`src/rtl/iguana_pinmux.sv`:
```
// iguana_pinmux: NumPins x NumFuncs pad router with break-before-make switching.
// Optional input synchronizer chain: define IGUANA_PINMUX_SYNC_EN.
module iguana_pinmux #(
    parameter int NumPins         = 8,
    parameter int NumFuncs        = 4,
    parameter int SwitchGapCycles = 4,
    parameter int SyncStages      = 2,
    parameter logic [NumFuncs*NumPins-1:0] FuncIdleIn = '0
) (
    input  logic                                 clk_i,
    input  logic                                 rst_ni,
    input  logic                                 cfg_valid_i,
    output logic                                 cfg_ready_o,
    input  logic [$clog2(NumPins)-1:0]           cfg_pin_i,
    input  logic [$clog2(NumFuncs)-1:0]          cfg_func_i,
    output logic [NumPins*$clog2(NumFuncs)-1:0]  sel_o,
    output logic                                 busy_o,
    input  logic [NumFuncs*NumPins-1:0]          func_out_i,
    input  logic [NumFuncs*NumPins-1:0]          func_oe_i,
    output logic [NumFuncs*NumPins-1:0]          func_in_o,
    input  logic [NumPins-1:0]                   pad_i,
    output logic [NumPins-1:0]                   pad_o,
    output logic [NumPins-1:0]                   pad_en_o
);

    localparam int PW = $clog2(NumPins);
    localparam int FW = $clog2(NumFuncs);
    localparam int CW = (SwitchGapCycles > 0) ? $clog2(SwitchGapCycles + 1) : 1;

    localparam logic [PW:0] PIN_LIM = (PW+1)'(NumPins);
    localparam logic [FW:0] FUNC_LIM = (FW+1)'(NumFuncs);
    localparam logic [CW-1:0] CNT_INIT =
        CW'((SwitchGapCycles > 0) ? SwitchGapCycles - 1 : 0);

    localparam logic ACTIVE = 1'b0;
    localparam logic GAP    = 1'b1;

    logic [FW-1:0] sel   [NumPins];
    logic          state [NumPins];
    logic [CW-1:0] cnt   [NumPins];
    logic [NumPins-1:0] pin_in;

    logic pin_ok;
    logic func_ok;
    logic take;

    assign pin_ok  = {1'b0, cfg_pin_i} < PIN_LIM;
    assign func_ok = {1'b0, cfg_func_i} < FUNC_LIM;

    // Out-of-range pins are always ready so the request drains.
    always_comb begin
        cfg_ready_o = 1'b1;
        for (int p = 0; p < NumPins; p++) begin
            if (cfg_pin_i == PW'(p)) begin
                cfg_ready_o = (state[p] == ACTIVE);
            end
        end
    end

    assign take = cfg_valid_i && cfg_ready_o && pin_ok && func_ok;

    always_ff @(posedge clk_i or negedge rst_ni) begin
        if (!rst_ni) begin
            for (int p = 0; p < NumPins; p++) begin
                sel[p]   <= '0;
                state[p] <= ACTIVE;
                cnt[p]   <= '0;
            end
        end else begin
            for (int p = 0; p < NumPins; p++) begin
                if (state[p] == GAP) begin
                    if (cnt[p] == '0) begin
                        state[p] <= ACTIVE;
                    end else begin
                        cnt[p] <= cnt[p] - 1'b1;
                    end
                end else if (take && cfg_pin_i == PW'(p) &&
                             cfg_func_i != sel[p]) begin
                    sel[p] <= cfg_func_i;
                    if (SwitchGapCycles > 0) begin
                        state[p] <= GAP;
                        cnt[p]   <= CNT_INIT;
                    end
                end
            end
        end
    end

`ifdef IGUANA_PINMUX_SYNC_EN
    logic [SyncStages-1:0] sync [NumPins];

    always_ff @(posedge clk_i or negedge rst_ni) begin
        if (!rst_ni) begin
            for (int p = 0; p < NumPins; p++) begin
                sync[p] <= '0;
            end
        end else begin
            for (int p = 0; p < NumPins; p++) begin
                sync[p] <= {sync[p][SyncStages-2:0], pad_i[p]};
            end
        end
    end

    always_comb begin
        pin_in = '0;
        for (int p = 0; p < NumPins; p++) begin
            pin_in[p] = sync[p][SyncStages-1];
        end
    end
`else
    assign pin_in = pad_i;
`endif

    always_comb begin
        pad_o     = '0;
        pad_en_o  = '0;
        func_in_o = FuncIdleIn;
        sel_o     = '0;
        busy_o    = 1'b0;
        for (int p = 0; p < NumPins; p++) begin
            sel_o[p*FW +: FW] = sel[p];
            busy_o = busy_o | (state[p] == GAP);
            for (int f = 0; f < NumFuncs; f++) begin
                if (state[p] == ACTIVE && sel[p] == FW'(f)) begin
                    pad_o[p]    = func_out_i[f*NumPins+p];
                    pad_en_o[p] = func_oe_i[f*NumPins+p];
                    func_in_o[f*NumPins+p] = pin_in[p];
                end
            end
        end
    end

endmodule

```
`config.mk`:
```
export PLATFORM = asap7
export DESIGN_NAME = iguana_pinmux
export DESIGN_NICKNAME = d
export VERILOG_FILES = /design/src/rtl/iguana_pinmux.sv
export SDC_FILE = /design/constraint.sdc
export NUM_CORES = 1
export LEC_CHECK = 0
export BUFFER_PORTS_ARGS = -buffer_cell BUFx4_ASAP7_75t_R
export CAP_MARGIN = 40
export CORE_ASPECT_RATIO = 0.6
export CORE_UTILIZATION = 40
export CORNER = TC
export DETAILED_ROUTE_END_ITERATION = 10
export GPL_ROUTABILITY_DRIVEN = 0
export PLACE_DENSITY = 0.68
export SYNTH_ARGS = -nofsm -noshare
export SYNTH_HDL_FRONTEND = slang
export SYNTH_SLANG_ARGS = --single-unit
```
`constraint.sdc`:
```
# times in ps, capacitances in fF
create_clock -name clk_i -period 320 [get_ports clk_i]
set_clock_uncertainty 15 [all_clocks]
set_input_delay 0 -clock clk_i [delete_from_list [all_inputs] [get_ports clk_i]]
set_output_delay 0 -clock clk_i [all_outputs]
set_load 1 [all_outputs]
```
After elaboration in Yosys (flattened, before gate mapping)
Index checks and enable logic that the tools add are counted.

cells by class
  $lt $le $gt $ge = 0
  $add $sub $neg = 8
  mux-type cells = 152
  reductions and logical operators = 90
  equal/unequal tests = 47
  $mul = 0
  bitwise logic cells = 15
  div/mod/pow operators = 0
  shifts and indexed selects = 0

operators by type and width
  kind                   number
  $mux W1                128
  $mux W3                24
  $logic_and A1 B1 Y1    49
  $eq A2 B2 Y1 const B   16
  $reduce_and A2 Y1      16
  $logic_not A3 Y1       9
  $sub A3 B1 Y3 const B  8
  $eq A2 B1 Y1 const B   8
  $logic_not A2 Y1       8
  $ne A2 B2 Y1           8
  $ne A2 B2 Y1 const B   8
  $reduce_bool A2 Y1     8
  $eq A3 B3 Y1 const B   4
  $not A1 Y1             8
  $or A1 B1 Y1           7
  $eq A3 B2 Y1 const B   2
  $eq A3 B1 Y1 const B   1

storage, ports and cells
  output and inout bits = 66
  memory bits (read-only) = 0
  logic and storage cells = 336
  bits of input ports = 80
  latch bits = 0
  memories kept = 0
  RAM bits = 0
  register bits = 48

Depth between registers and ports, before layout
Gate-level depths: netlist of run 1.

  word-level depth = 14
  gate-level depth with buffers = 7
  gate-level depth less buffers = 5

Worst setup path after synthesis of run 1
No wires, ideal clock.

  path type = register to register
  start point = register sel, in the netlist sel_o[5]
  end point = register cnt[15] (netlist name)
  arrival = 212.3 ps
  data required time = 286.1 ps
  path slack = 73.8 ps
  path buffers = 1
  cell stages (with the launch flop) = 7
  clock period less this slack = 246.2 ps
  cells stage by stage = DFFASRHQNx1 BUFx4f XOR2x1 NAND2x1 AND5x2 AO21x2 AO21x2

on the way
  word-level cells in the longest chain between the ends = 4

RTL lines
  what                                 line  source
  from (decl)                          38    logic [FW-1:0] sel [NumPins];
  from (signal, indexed assignment)    79    sel[p] <= cfg_func_i;
  $ne A2 B2 Y1                         78    cfg_func_i != sel[p]) begin
  $logic_and A1 B1 Y1                  77    end else if (take && cfg_pin_i == PW'(p) &&
  $reduce_bool A2 Y1 (no source line)  n/a
  $reduce_and A2 Y1 (no source line)   n/a
  to (signal, indexed assignment)      75    cnt[p] <= cnt[p] - 1'b1;
  to (decl)                            40    logic [CW-1:0] cnt [NumPins];

Every way passes these cells.
A chain may end at the register's enable or synchronous reset.

Final worst setup path of run 1
  start point = register sel, in the netlist sel_o[9]
  end point = output pad_en_o[4]

on the way
  word-level cells in the longest chain between the ends = 6
  elaborated cells on any way between the ends = 12
  those cells by class = eq/ne (3); mux (4); reduce/logical (5)

RTL lines
  what                   line  source
  $logic_not A2 Y1       124   if (state[p] == ACTIVE && sel[p] == FW'(f)) begin
  $logic_and A1 B1 Y1    124
  $mux W1 (3 in series)  124
  $mux W1 (*)            124
  to (decl)              23    output logic [NumPins-1:0] pad_en_o

Mark *: on every way between the ends. The rest lies on a longest branch, timed or not.

==> run summary, run 1 <==
The first-pass GRT wire length is 2.07 mm. The most used cell along the critical path is AO21x1. The final HPWL from detailed placement is 991 um. Clock latency on the worst-skew pair, taken at its later pin, is 58 ps. The clock sink count came out at 48. The critical path is of the register to output port type.

In this run the number of cells on the critical path is 5. The fraction of layout instances using a drive strength above 1 is 0.442. Fill cells in the final layout number 663. The number of distinct library cells after synthesis is 37. The complex-gate fraction of the synthesized area is 0.210. After synthesis, the mean cell area works out to 0.130 um^2. The maximum number of pins on one net before global-route repair is 49.

Dividing the final minimum period by the clock period gives 0.957. The number of hold-slack violations in the final timing report came out at 0. The detailed-routing iteration count for the pre-antenna-repair pass came out at 3. Data arrives at the worst endpoint at 291 ps.

The via-per-instance ratio is 6.98. The global routing stage identified its most utilized layer as M2. The synthesized design contains 48 register bits. The total global routing track utilization came out at 0.0860. In this run the worst hold path is classified as primary input to register.

The cell area after technology mapping came out at 52.2 um^2. Of the total synthesized cell area, the portion taken by full adders, half adders and majority gates is 0. At the pin with the least slew margin, the transition time is 220 ps. Synthesis produced a netlist whose cell count is 401. In the synthesized netlist the async set-or-reset flop fraction comes to 1.00. The worst max-slew margin expressed relative to the limit came out at 0.313. The total setup violations reported at the end of the flow is 0. For the worst flop-to-flop path, the logic depth is 6.

For this run, the number of Yosys warnings is 1. The count of inserted antenna diode cells came out at 0. The detail route stage leaves a number of antenna-violating nets equal to 0. For this design the static power due to leakage is 0.0583 uW. Among cell families on the critical path, the largest total delay comes from flip-flops. The startpoint kind of the worst setup timing path is a register. The buffer and inverter count on the worst path came out at 2. The largest single stage delay on the critical path is 90 ps. The setup TNS came out at 0 ps. The global route total overflow is 0. After synthesis, the largest family of logic cells by area is simple AND/OR/NAND/NOR gates. The starting density of the core is 0.411. The power density of the placed cells is 18300 nW/um^2.

The count of boundary I/O pins is 146. The height of the die is 10.8 um. After synthesis, the cell types taking the most area are DFFASRHQNx1, AO21x1, AND4x1, AND2x2, AND3x1. The maximum clock frequency came out at 3.26 GHz.

The overall power after layout came out at 1310 uW. The required time at the endpoint of the critical path is 305 ps. The clock transition at the register clock pins on the worst setup and hold paths after CTS came out at 27 ps. Along the worst hold path, the cell count comes to 4.

The flip-flop cell with the highest count after synthesis is DFFASRHQNx1. In this run the worst path has a maximum fanout of 8. The signal on the critical path passes through INVx1 > AO21x1 > AO21x1 > AO21x1 > BUFx4. Hold timing on the final database bottoms out at a slack of 1.72 ps. The global-route M4 utilization is 0.0328. The detail-routed net length per standard cell is 1.95 um.

Clock tree synthesis selected as its root buffer the cell BUFx4. After layout, the minimum clock period comes to 306 ps. The run finished with clean final reports.

The residual DRC count came out at 0. The count of vias placed by the detailed router came out at 4661. The number of global-route vias before repair is 4202. The post-layout net count is 683.

The worst-path cell with the longest stage delay is DFFASRHQNx1. The number of maximum-capacitance constraint violations is 0. Setup repair after global routing left no endpoint under its margin. The die outline width came out at 16.7 um.

TritonCTS built the clock tree. Compared with the post-synthesis result, the final layout area differs by 37.3%. The H-tree depth came out at 2. The area of the placeable core came out at 127 um^2.

The parity-gate share of the synthesized area counting xor and xnor cells came out at 0.0699. The detailed router finished its first iteration with 120 violations. Of all cell types, the one taking the most synthesized area is DFFASRHQNx1. The simple-gate share of the synthesized area is 0.291.

The final max-slew violation count came out at 0. In this run, CTS created clock tree buffers numbering 5. The top-area cell type share of the netlist area came out at 0.349. The die area came out at 182 um^2.

For this run, global-route usage on M3 was measured as 0.142. The overall routed net length is 1.30 mm. The worst-case vdd ir drop is 4.38 mV. The number of rows created at floorplan came out at 32. In the global route stage, M2 resource usage came out at 0.222. STA classifies the critical path endpoint as an output port.

The number of I/O port buffers came out at 145. The maximum clock insertion buffer count is 2. The sequential fraction of the synthesis area came out at 0.349. The number of resized instances in the post-cts repair step came out at 0.
==> metal layers <==
layer,up-vias,routed length [um]
M1,1769,-
M2,2450,525
M3,348,547
M4,94,162
M5,0,66
M6,0,0
M7,-,0
==> final timing paths <==
path	startpoint	endpoint	slack, ps
max in group asynchronous	rst_ni	cnt[16]$_DFFE_PN0P_	225
hold reg to reg	cnt[1]$_DFFE_PN0P_	cnt[1]$_DFFE_PN0P_	52
hold / removal	cfg_func_i[1]	sel_o[3]$_DFFE_PN0P_	2
setup reg to reg	sel_o[4]$_DFFE_PN0P_	cnt[15]$_DFFE_PN0P_	36
setup / recovery	sel_o[9]$_DFFE_PN0P_	pad_en_o[4]	14
min in group asynchronous	rst_ni	sel_o[7]$_DFFE_PN0P_	15
==> flip-flops by register name, indices dropped and copies added, names as in the netlist <==
register,cells
cnt,24
sel_o,16
state,8
==> cell type report <==
| cell class | instances | area (um^2) | area share |
|---|---|---|---|
| Sequential cell | 48 | 18.2 | 0.254 |
| Multi-Input combinational cell | 287 | 29.8 | 0.416 |
| Clock buffer | 7 | 0.787 | 0.0110 |
| Tie cell | 48 | 2.10 | 0.0293 |
| Clock inverter | 1 | 0.0729 | 0.00102 |
| Inverter | 42 | 1.90 | 0.0265 |
| Timing Repair Buffer | 171 | 16.9 | 0.236 |
| Tap cell | 64 | 1.87 | 0.0261 |
==> power breakdown <==
part | switching, uW | internal [uW]
Combinational | 333 | 507
Clock | 55.6 | 45.8
Sequential | 111 | 259
==> metrics by stage <==
stage / utilization / setup slack, ps / area [um^2] / std cells
2_1_floorplan: - / 73.8 / 54.2 / 448
3_3_place_gp: 0.546 / 54.4 / 69.2 / 641
3_5_place_dp: 0.546 / 49.6 / 69.2 / 641
4_1_cts: 0.559 / 0.296 / 71.0 / 661
5_1_grt: 0.564 / 0.341 / 71.6 / 668
6_report: 0.564 / 13.6 / 71.6 / 668
==> kinds of logic (layout without fill, tap and decap cells) <==
kind of cell,after synthesis,in the layout
xor+xnor,22,22
buf+inv,65,221
flops,48,48
compound gates,110,110
simple gates,155,155
other cells,1,48
==> Yosys cell counts (4+ instances only) <==
master,n
AND2x2,29
AND3x1,28
AND4x1,48
AND5x1,4
AO21x1,70
AOI22x1,4
BUFx2,14
DFFASRHQNx1,48
INVx1,38
INVx2,4
NAND2x1,16
NOR2x1,7
OA211x2,13
OA21x2,8
OA22x2,4
OAI21x1,5
OR2x2,6
OR3x1,6
XNOR2x1,4
XNOR2x2,5
XOR2x1,4
XOR2x2,9
==> worst min-delay path: stages <==
cell and delay (ps):
BUFx2 15, BUFx4 37, AND3x1 22, AO21x1 17
==> layout by cell type (no fill, tap or decap), drive strengths merged <==
master | synthesis | routed
NAND3 | 2 | 2
AO221 | 1 | 1
OR4 | 3 | 3
AO33 | 1 | 1
OA211 | 13 | 13
XNOR2 | 9 | 9
INV | 42 | 43
NOR2 | 7 | 7
TIEHI | 1 | 48
AND5 | 5 | 5
AND2 | 31 | 31
AND4 | 48 | 48
AO21 | 72 | 72
OR3 | 6 | 6
OR2 | 6 | 6
OA22 | 4 | 4
NAND2 | 19 | 19
XOR2 | 13 | 13
OA21 | 8 | 8
OAI21 | 5 | 5
AOI22 | 4 | 4
DFFASRHQN | 48 | 48
BUF | 23 | 178
AOI21 | 2 | 2
AND3 | 28 | 28
==> repair_timing <==
| item | in CTS | in global routing |
|---|---|---|
| setup buffers | 1 | 6 |
| hold endpoints to repair | 76 | 3 |
| hold buffers | 11 | 1 |
| setup endpoints to repair | 1 | 3 |
Note: power is estimated with default switching activity, not from simulation.
==> run 2, diff against run 1 <==
Settings changed: ABC_AREA set to 1, CTS_CLUSTER_SIZE set to 30, PLACE_DENSITY 0.68 to 0.67.
==> run 2 against run 1 <==
Non-clock buffer count increased by 11. Sequential share of layout area decreased by 2.4 points. Highest routed layer unchanged. Synthesized cell count increased by 17%. Critical path depth increased by 1. Fmax decreased by 0.96%. Via count increased by 5.1%. Largest cell class unchanged. Worst hold slack got worse by 1.0 ps. Worst setup slack got worse by 3.0 ps. Sequential power decreased by 5.4%. Cell count increased by 13%. Register-to-register slack got worse by 19 ps. First-iteration DRC count decreased by 7.5%.
==> run summary, run 2 <==
The CTS buffer count came to 5 (unchanged). Leaving out fill and tap cells, the most frequent cells in the layout are BUFx4, NAND2x1, INVx1. The final core utilization came to 0.555 (-0.00927). The total M3 wirelength after detailed routing came out at 586 um (+7.1%).

Ranked by total cell area, the synthesized netlist is headed by DFFASRHQNx1, NAND2x1, XOR2x2, AND3x1, INVx1. The worst setup path is captured at an output port. The maximum clock frequency came out at 3.23 GHz (-0.96%). The number of maximum-capacitance constraint violations came out at 0 (unchanged). The largest register by flop count is cnt. The number of placed cells counting well taps is 728 (+14%). The proportion of synthesized flip-flops having asynchronous set or reset came to 1.00 (unchanged).

The count of placed standard cells in the final layout, fillers left out is 757 (+13%). The die outline width is 17.6 um (+5.3%). The most common cell in the synthesized netlist is NAND2x1. The switching power came out at 630 uW (+26%). The number of warning messages in the yosys log came to 1 (unchanged). The setup TNS came out at 0 ps (unchanged).

The via-per-instance ratio is 6.47 (-7.2%). The critical path arrival came to 294 ps (+3 ps). The overall routed net length came out at 1.36 mm (+4.2%). The global route total overflow is 0 (unchanged). The library cell with the largest summed area after synthesis is DFFASRHQNx1. The number of rows created at floorplan came out at 34 (+6.3%).

The residual DRC count is 0 (unchanged). Among all flip-flop cells after synthesis, the most frequent one is DFFASRHQNx1. The critical path goes through INVx1 > AND3x1 > INVx1 > AO22x1 > AO21x1 > BUFx4. The total global routing track utilization is 0.0816 (-0.00436). The switching share of total power is 0.407 (+0.0259). Leaving out fill and tap cells, the most frequent cell in the layout is BUFx4. The count of boundary I/O pins is 146 (unchanged).

The final max-slew violation count is 0 (unchanged). The worst-path cell with the longest stage delay is DFFASRHQNx1. The clock transition at the register clock pins on the worst setup and hold paths after CTS is 28 ps (about the same).

The number of I/O port buffers is 145 (unchanged). The root buffer cell chosen for the clock tree is BUFx4. The starting density of the core came out at 0.411 (about the same).

The maximum fanout encountered on the critical timing path is 7 (-1). The count of vias placed by the detailed router came to 4901 (+5.1%). The synthesized netlist cell count came out at 471 (+17%). The fraction of layout instances using a drive strength above 1 came to 0.403 (-0.0386). The top-area cell type share of the netlist area is 0.310 (-0.0386). The clock sink count is 48 (unchanged).

The first-pass GRT wire length is 2.15 mm (+3.8%). The post-layout net count is 768 (+12%). The synthesized area divided by synthesized cell count came to 0.125 um^2 (-4.3%). The worst setup path is launched from a register. The height of the die was 11.4 um (+4.9%). The startpoint-to-endpoint class of the critical path is register to output port. Setup repair after global routing left no endpoint under its margin. The static leakage came out at 0.0636 uW (+9.1%). The final critical delay including setup and external delays came out at 309 ps (+2.98 ps). The area of the placeable core came out at 143 um^2 (+13%).

The number of distinct library cells after synthesis is 40 (+8.1%). The routed length on M2 came to 538 um (+2.5%). The fraction of M2 tracks used by global routing is 0.199 (-0.0232). The detail-routed net length per standard cell is 1.79 um (-8.1%). The overall power after layout is 1550 uW (+18%). The worst hold path belongs to the class primary input to asynchronous set/reset pin. The worst-case vdd ir drop is 6.03 mV (+38%). The clock latency on the worst-skew pair came out at 58 ps (about the same). The count of inserted antenna diode cells is 0 (unchanged). The number of hold-slack violations in the final timing report is 0 (unchanged).

The most numerous cell type found on the critical path is INVx1. The remaining number of nets flagged by the antenna check after routing is 0 (unchanged). The required time at the endpoint of the critical path was 305 ps (about the same). The worst max-slew margin expressed relative to the limit is 0.273 (-0.0404). The sequential share of power is 0.226 (-0.056).

The number of global-route vias before repair came out at 4554 (+8.4%). The sequential fraction of the synthesis area came to 0.310 (-0.0386). The M3 track demand over resource came to 0.147 (+0.00504). The total setup violations reported at the end of the flow is 0 (unchanged).

The final HPWL from detailed placement came to 1.07 mm (+7.7%). The maximum number of pins on one net before global-route repair came out at 49 (unchanged). The wire length on M4 is 176 um (+8.6%). The worst hold slack came out at 0.724 ps (-0.995 ps). The global-route M4 utilization is 0.0360 (+0.00317).

The part of the total power dissipated in combinational logic was 0.703 (+0.062). The maximum clock insertion buffer count is 2 (unchanged). The synthesized flop and latch total is 48 (unchanged). The share of the cycle needed by the critical path after routing came out at 0.967 (+0.00930).

The die area came out at 201 um^2 (+11%). The cell area after technology mapping is 58.6 um^2 (+12%). The power density of the placed cells is 19500 nW/um^2 (+6.6%). After global routing, the most crowded layer is M2. The cell-internal power is 918 uW (+13%). Sorting the synthesized cells by how often they occur yields NAND2x1, INVx1, DFFASRHQNx1, AND3x1, AO21x1. The area growth from synthesis to layout is 35.1%. The run finished with clean final reports.

The detailed-routing iteration count for the pre-antenna-repair pass was 3 (unchanged). The part of the power in the clock network came out at 0.071 (-0.006). The transition time of the tightest slew-check pin came out at 233 ps (+12.9 ps).

The first-iteration detailed-routing DRC count came to 111 (-7.5%). The largest stage delay on the critical path is 82 ps (-8 ps). The number of flip-flops under the largest register name came to 24 (unchanged). The TritonCTS clock tree is built. The H-tree depth came out at 2 (unchanged).
-- run 2: critical path: cells and delay by family, from the launching register on --
| kind | cells | cell delay (ps) |
|---|---|---|
| compound gates | 2 | 48 |
| buf+inv | 3 | 68 |
| flops | 1 | 82 |
| simple gates | 1 | 37 |
-- run 2: final timing paths --
check | startpoint | to | slack, ps | depth (start not counted)
setup / recovery | sel_o[9]$_DFFE_PN0P_ | pad_en_o[4] | 11 | 6
max in group asynchronous | rst_ni | cnt[6]$_DFFE_PN0P_ | 236 | 3
min in group clk_i | cfg_pin_i[0] | sel_o[1]$_DFFE_PN0P_ | 2 | 5
setup reg to reg | state[7]$_DFF_PN0_ | cnt[21]$_DFFE_PN0P_ | 17 | 7
hold / removal | rst_ni | cnt[14]$_DFFE_PN0P_ | 0.7 | 3
hold reg to reg | cnt[14]$_DFFE_PN0P_ | cnt[14]$_DFFE_PN0P_ | 39 | 1
-- run 2: logic make-up (layout without fill, tap and decap cells) --
group,count (synthesis),count (layout),synth area share
buffers and inverters,97,268,0.101
AO/OA/AOI/OAI,104,104,0.194
XOR/XNOR,23,23,0.0629
AND/OR/NAND/NOR,198,198,0.331
flip-flops,48,48,0.310
other,1,48,0.000746
-- run 2: repair_timing --
| item | 4_1_cts | 5_1_grt |
|---|---|---|
| setup buffers | 0 | 8 |
| hold buffers | 13 | 0 |
| endpoints found under the hold margin | 71 | 0 |
| gates resized for setup | 0 | 4 |
| setup endpoints to repair | 0 | 13 |
-- run 2: final cells by class --
class	instances	area, um^2
clock buffer	7	0.860
clock inverter	1	0.0729
fill	757	63.6
inverter	78	3.54
multi-input combinational	325	34.6
sequential	48	18.2
tap	68	1.98
tie	48	2.10
timing repair buffer	182	17.9
-- run 2: power by group through the flow --
stage	Clock, uW	Sequential (uW)	Combinational [uW]
3_5_place_dp	0	361	1060
6_report	110	350	1090
2_1_floorplan	0	341	766
4_1_cts	111	356	1060
3_3_place_gp	0	359	1050
5_1_grt	117	358	1140
-- run 2: per-layer routing --
metal,up-vias,share of wire
M3,308,0.43
M1,1918,-
M5,0,0.039
M7,-,0
M4,76,0.13
M2,2599,0.40
M6,0,0
-- run 2: metrics by stage --
| step | worst slack, ps | instance area, um^2 |
|---|---|---|
| 6_report | 10.6 | 79.2 |
| 5_1_grt | 0.423 | 79.2 |
| 4_1_cts | 1.15 | 78.4 |
| 3_3_place_gp | 6.46 | 76.5 |
| 3_5_place_dp | 1.41 | 76.5 |
| 2_1_floorplan | 7.15 | 60.7 |
==> run 3, diff against run 2 <==
Settings changed: BUFFER_PORTS_ARGS -buffer_cell BUFx4_ASAP7_75t_R to unset, CAP_MARGIN 40 to 20, DONT_BUFFER_PORTS set to 1, PLACE_DENSITY 0.67 to 0.58.
==> run 3 against run 2 <==
The run now ends with hold timing unresolved. Cell count fell by 18%. Register-to-register slack worse by 2 ps. Critical path depth is 2 higher. Via count shrank 13%. Combinational power down 21%. Clock power hardly changed. Count of clock-buffer cells in the layout is 1 lower. Non-clock buffer count down 134. Routed wire length fell by 8.7%. Total power decreased by 15%. Flip-flop and latch count is the same. Worst hold slack lost 3.2 ps. Largest cell class unchanged.
==> run summary, run 3 (synthesis results as in run 2) <==
The required time at the endpoint of the critical path is 352 ps (+47 ps). The startpoint-to-endpoint class of the critical path is register to register. The final max-slew violation count came out at 0 (unchanged). The number of maximum-capacitance constraint violations is 0 (unchanged). The first-iteration detailed-routing DRC count was 93 (-16%). The worst setup path is captured at a register.

Traced cell by cell, the critical path runs through BUFx3 > INVx1 > OR4x2 > BUFx2 > BUFx2 > OAI21x1 > NAND2x1 > NAND2x1. The maximum clock insertion buffer count is 2 (unchanged). The overall power after layout is 1310 uW (-15%). The post-layout net count was 634 (-17%). The critical path arrival was 336 ps (+42 ps). The via-per-instance ratio was 6.85 (+5.8%). The residual DRC count is 0 (unchanged). The detail-routed net length per standard cell is 1.99 um (+11%). The synthesis-to-finish area growth came out at 11.2%. The minimum setup slack after placement was -3.66 ps (-5.07 ps). The H-tree depth came to 2 (unchanged).

The startpoint kind of the worst setup timing path is a register. The critical path ends at cnt[18]$_DFFE_PN0P_. The number of rows created at floorplan is 34 (unchanged).

The number of I/O port buffers is 0 (-100%). The global route total overflow came out at 0 (unchanged). The final critical delay including setup and external delays came out at 305 ps (-4.71 ps). The first-pass GRT wire length was 1.92 mm (-11%). Leaving out fill and tap cells, the most frequent cells in the layout are NAND2x1, INVx1, DFFASRHQNx1, TIEHIx1, AND3x1. The power density of the placed cells came out at 20100 nW/um^2 (+3.0%). The number of global-route vias before repair came to 4083 (-10%). The remaining number of nets flagged by the antenna check after routing came out at 0 (unchanged). The share of the cycle needed by the critical path after routing came to 0.952 (-0.0147). The total M3 wirelength after detailed routing was 512 um (-13%). The die area came out at 201 um^2 (unchanged). The overall routed net length is 1.24 mm (-8.7%). TritonCTS built the clock tree. In this run the clock root is driven by a BUFx4.

The worst hold slack is -2.46 ps (-3.19 ps). The final reports fail on hold timing. The largest stage delay on the critical path is 69 ps (-14 ps).

The count of vias placed by the detailed router came to 4268 (-13%). The flow ran to the end, but the final reports show violations. The static leakage came out at 0.0452 uW (-29%).

The total setup violations reported at the end of the flow was 0 (unchanged). The final worst-path setup slack came to 15.3 ps (+4.71 ps). The clock sink count came to 48 (unchanged). The CTS buffer count was 5 (unchanged). Setup repair after global routing left no endpoint under its margin. The maximum number of pins on one net before global-route repair came to 49 (unchanged).

The routed length on M2 came to 487 um (-9.5%). The detailed-routing iteration count for the pre-antenna-repair pass is 4 (+1). The source of the worst register-to-register timing path is state[6]$_DFF_PN0_. The transition time of the tightest slew-check pin came out at 216 ps (-16.7 ps). The final HPWL from detailed placement came out at 964 um (-9.6%). The die outline width is 17.6 um (unchanged). The clock transition at the register clock pins on the worst setup and hold paths after CTS came out at 32 ps (+4 ps). The number of cells on the worst reg-to-reg path came out at 8 (+1). The worst-case vdd ir drop came out at 5.34 mV (-11%). The slowest stage of the critical path belongs to the cell DFFASRHQNx1. The M3 track demand over resource is 0.133 (-0.0143). The maximum fanout encountered on the critical timing path was 9 (+2). The worst hold-check path type is primary input to asynchronous set/reset pin. The maximum clock frequency came out at 3.28 GHz (+1.5%). The clock latency on the worst-skew pair is 61 ps (+3 ps).

The area of the placeable core is 143 um^2 (unchanged). The count of inserted antenna diode cells is 0 (unchanged). The wire length on M4 was 167 um (-5.1%).

The slack of the worst reg-to-reg path came out at 15 ps (-2 ps). The fraction of M2 tracks used by global routing is 0.177 (-0.0219). In this run the critical register-to-register path is captured at cnt[18]$_DFFE_PN0P_. The worst max-slew margin expressed relative to the limit came out at 0.325 (+0.0521).

The library cell used most frequently in the layout, excluding fill and tap cells, is NAND2x1. The starting density of the core came to 0.411 (unchanged). The number of flip-flops under the largest register name is 24 (unchanged). In this run the most used layer during global routing was M2.

The height of the die came to 11.4 um (unchanged). More flip-flops sit in one register than any other, and that register is cnt. The number of filler cells placed in the layout was 747 (-1.3%). The total global routing track utilization came out at 0.0738 (-0.00778). The most critical setup path has its startpoint at state[6]$_DFF_PN0_. The number of hold-slack violations in the final timing report came out at 10 (+10). The fraction of layout instances using a drive strength above 1 came to 0.254 (-0.149). The count of boundary I/O pins is 146 (unchanged). The global-route M4 utilization came out at 0.0322 (-0.00376).
## run 3: per-layer routing
metal,share of wire,vias up
M4,0.14,80
M7,0,-
M6,0,0
M2,0.39,2247
M3,0.41,291
M1,-,1650
M5,0.057,0
## run 3: worst min-delay path by stage
| stage | start | to | cells past startpoint |
|---|---|---|---|
| floorplan | rst_ni | cnt[0]$_DFFE_PN0P_ | 0 |
| global placement | rst_ni | cnt[14]$_DFFE_PN0P_ | 0 |
| detailed placement | rst_ni | cnt[14]$_DFFE_PN0P_ | 0 |
| CTS | cfg_pin_i[2] | sel_o[8]$_DFFE_PN0P_ | 7 |
| global route | pad_i[6] | func_in_o[22] | 1 |
| finish | rst_ni | sel_o[6]$_DFFE_PN0P_ | 3 |
## run 3: final cells by class
type	instances	area, um^2	share of cell area
inverter	78	3.51	0.0539
multi-input combinational	325	34.5	0.530
clock buffer	6	0.714	0.0110
tap	68	1.98	0.0304
sequential	48	18.2	0.279
timing repair buffer	48	4.02	0.0617
tie	48	2.10	0.0322
clock inverter	2	0.160	0.00246
## run 3: metrics by stage
| stage | area (um^2) | TNS [ps] | hold WS (ps) | util | instances |
|---|---|---|---|---|---|
| after floorplan | 60.7 | 0 | -36.2 | - | 518 |
| after global placement | 62.1 | 0 | -34.4 | 0.435 | 587 |
| after global routing | 65.2 | 0 | 0.701 | 0.457 | 623 |
| after detailed placement | 62.1 | -6.65 | -34.5 | 0.435 | 587 |
| final | 65.2 | 0 | -2.46 | 0.457 | 623 |
| after CTS | 64.8 | 0 | 0.242 | 0.454 | 619 |
## run 3: repair_timing
action | 4_1_cts | 5_1_grt
hold buffers | 24 | 0
setup endpoints to repair | 0 | 7
resized for setup | 0 | 2
setup buffers | 0 | 4
endpoints found under the hold margin | 94 | 0
## run 3: power breakdown
part	switching, uW	internal, uW
logic	452	407
clock network	62.7	44.4
registers	78.5	269
## run 3: worst max-delay path, delay by kind of cell, from the launching register on
| family | cells | cell delay, ps |
|---|---|---|
| DFF | 1 | 69 |
| buffers and inverters | 4 | 100 |
| and+or+nand+nor | 3 | 81 |
| AOI/OAI and AO/OA | 1 | 25 |
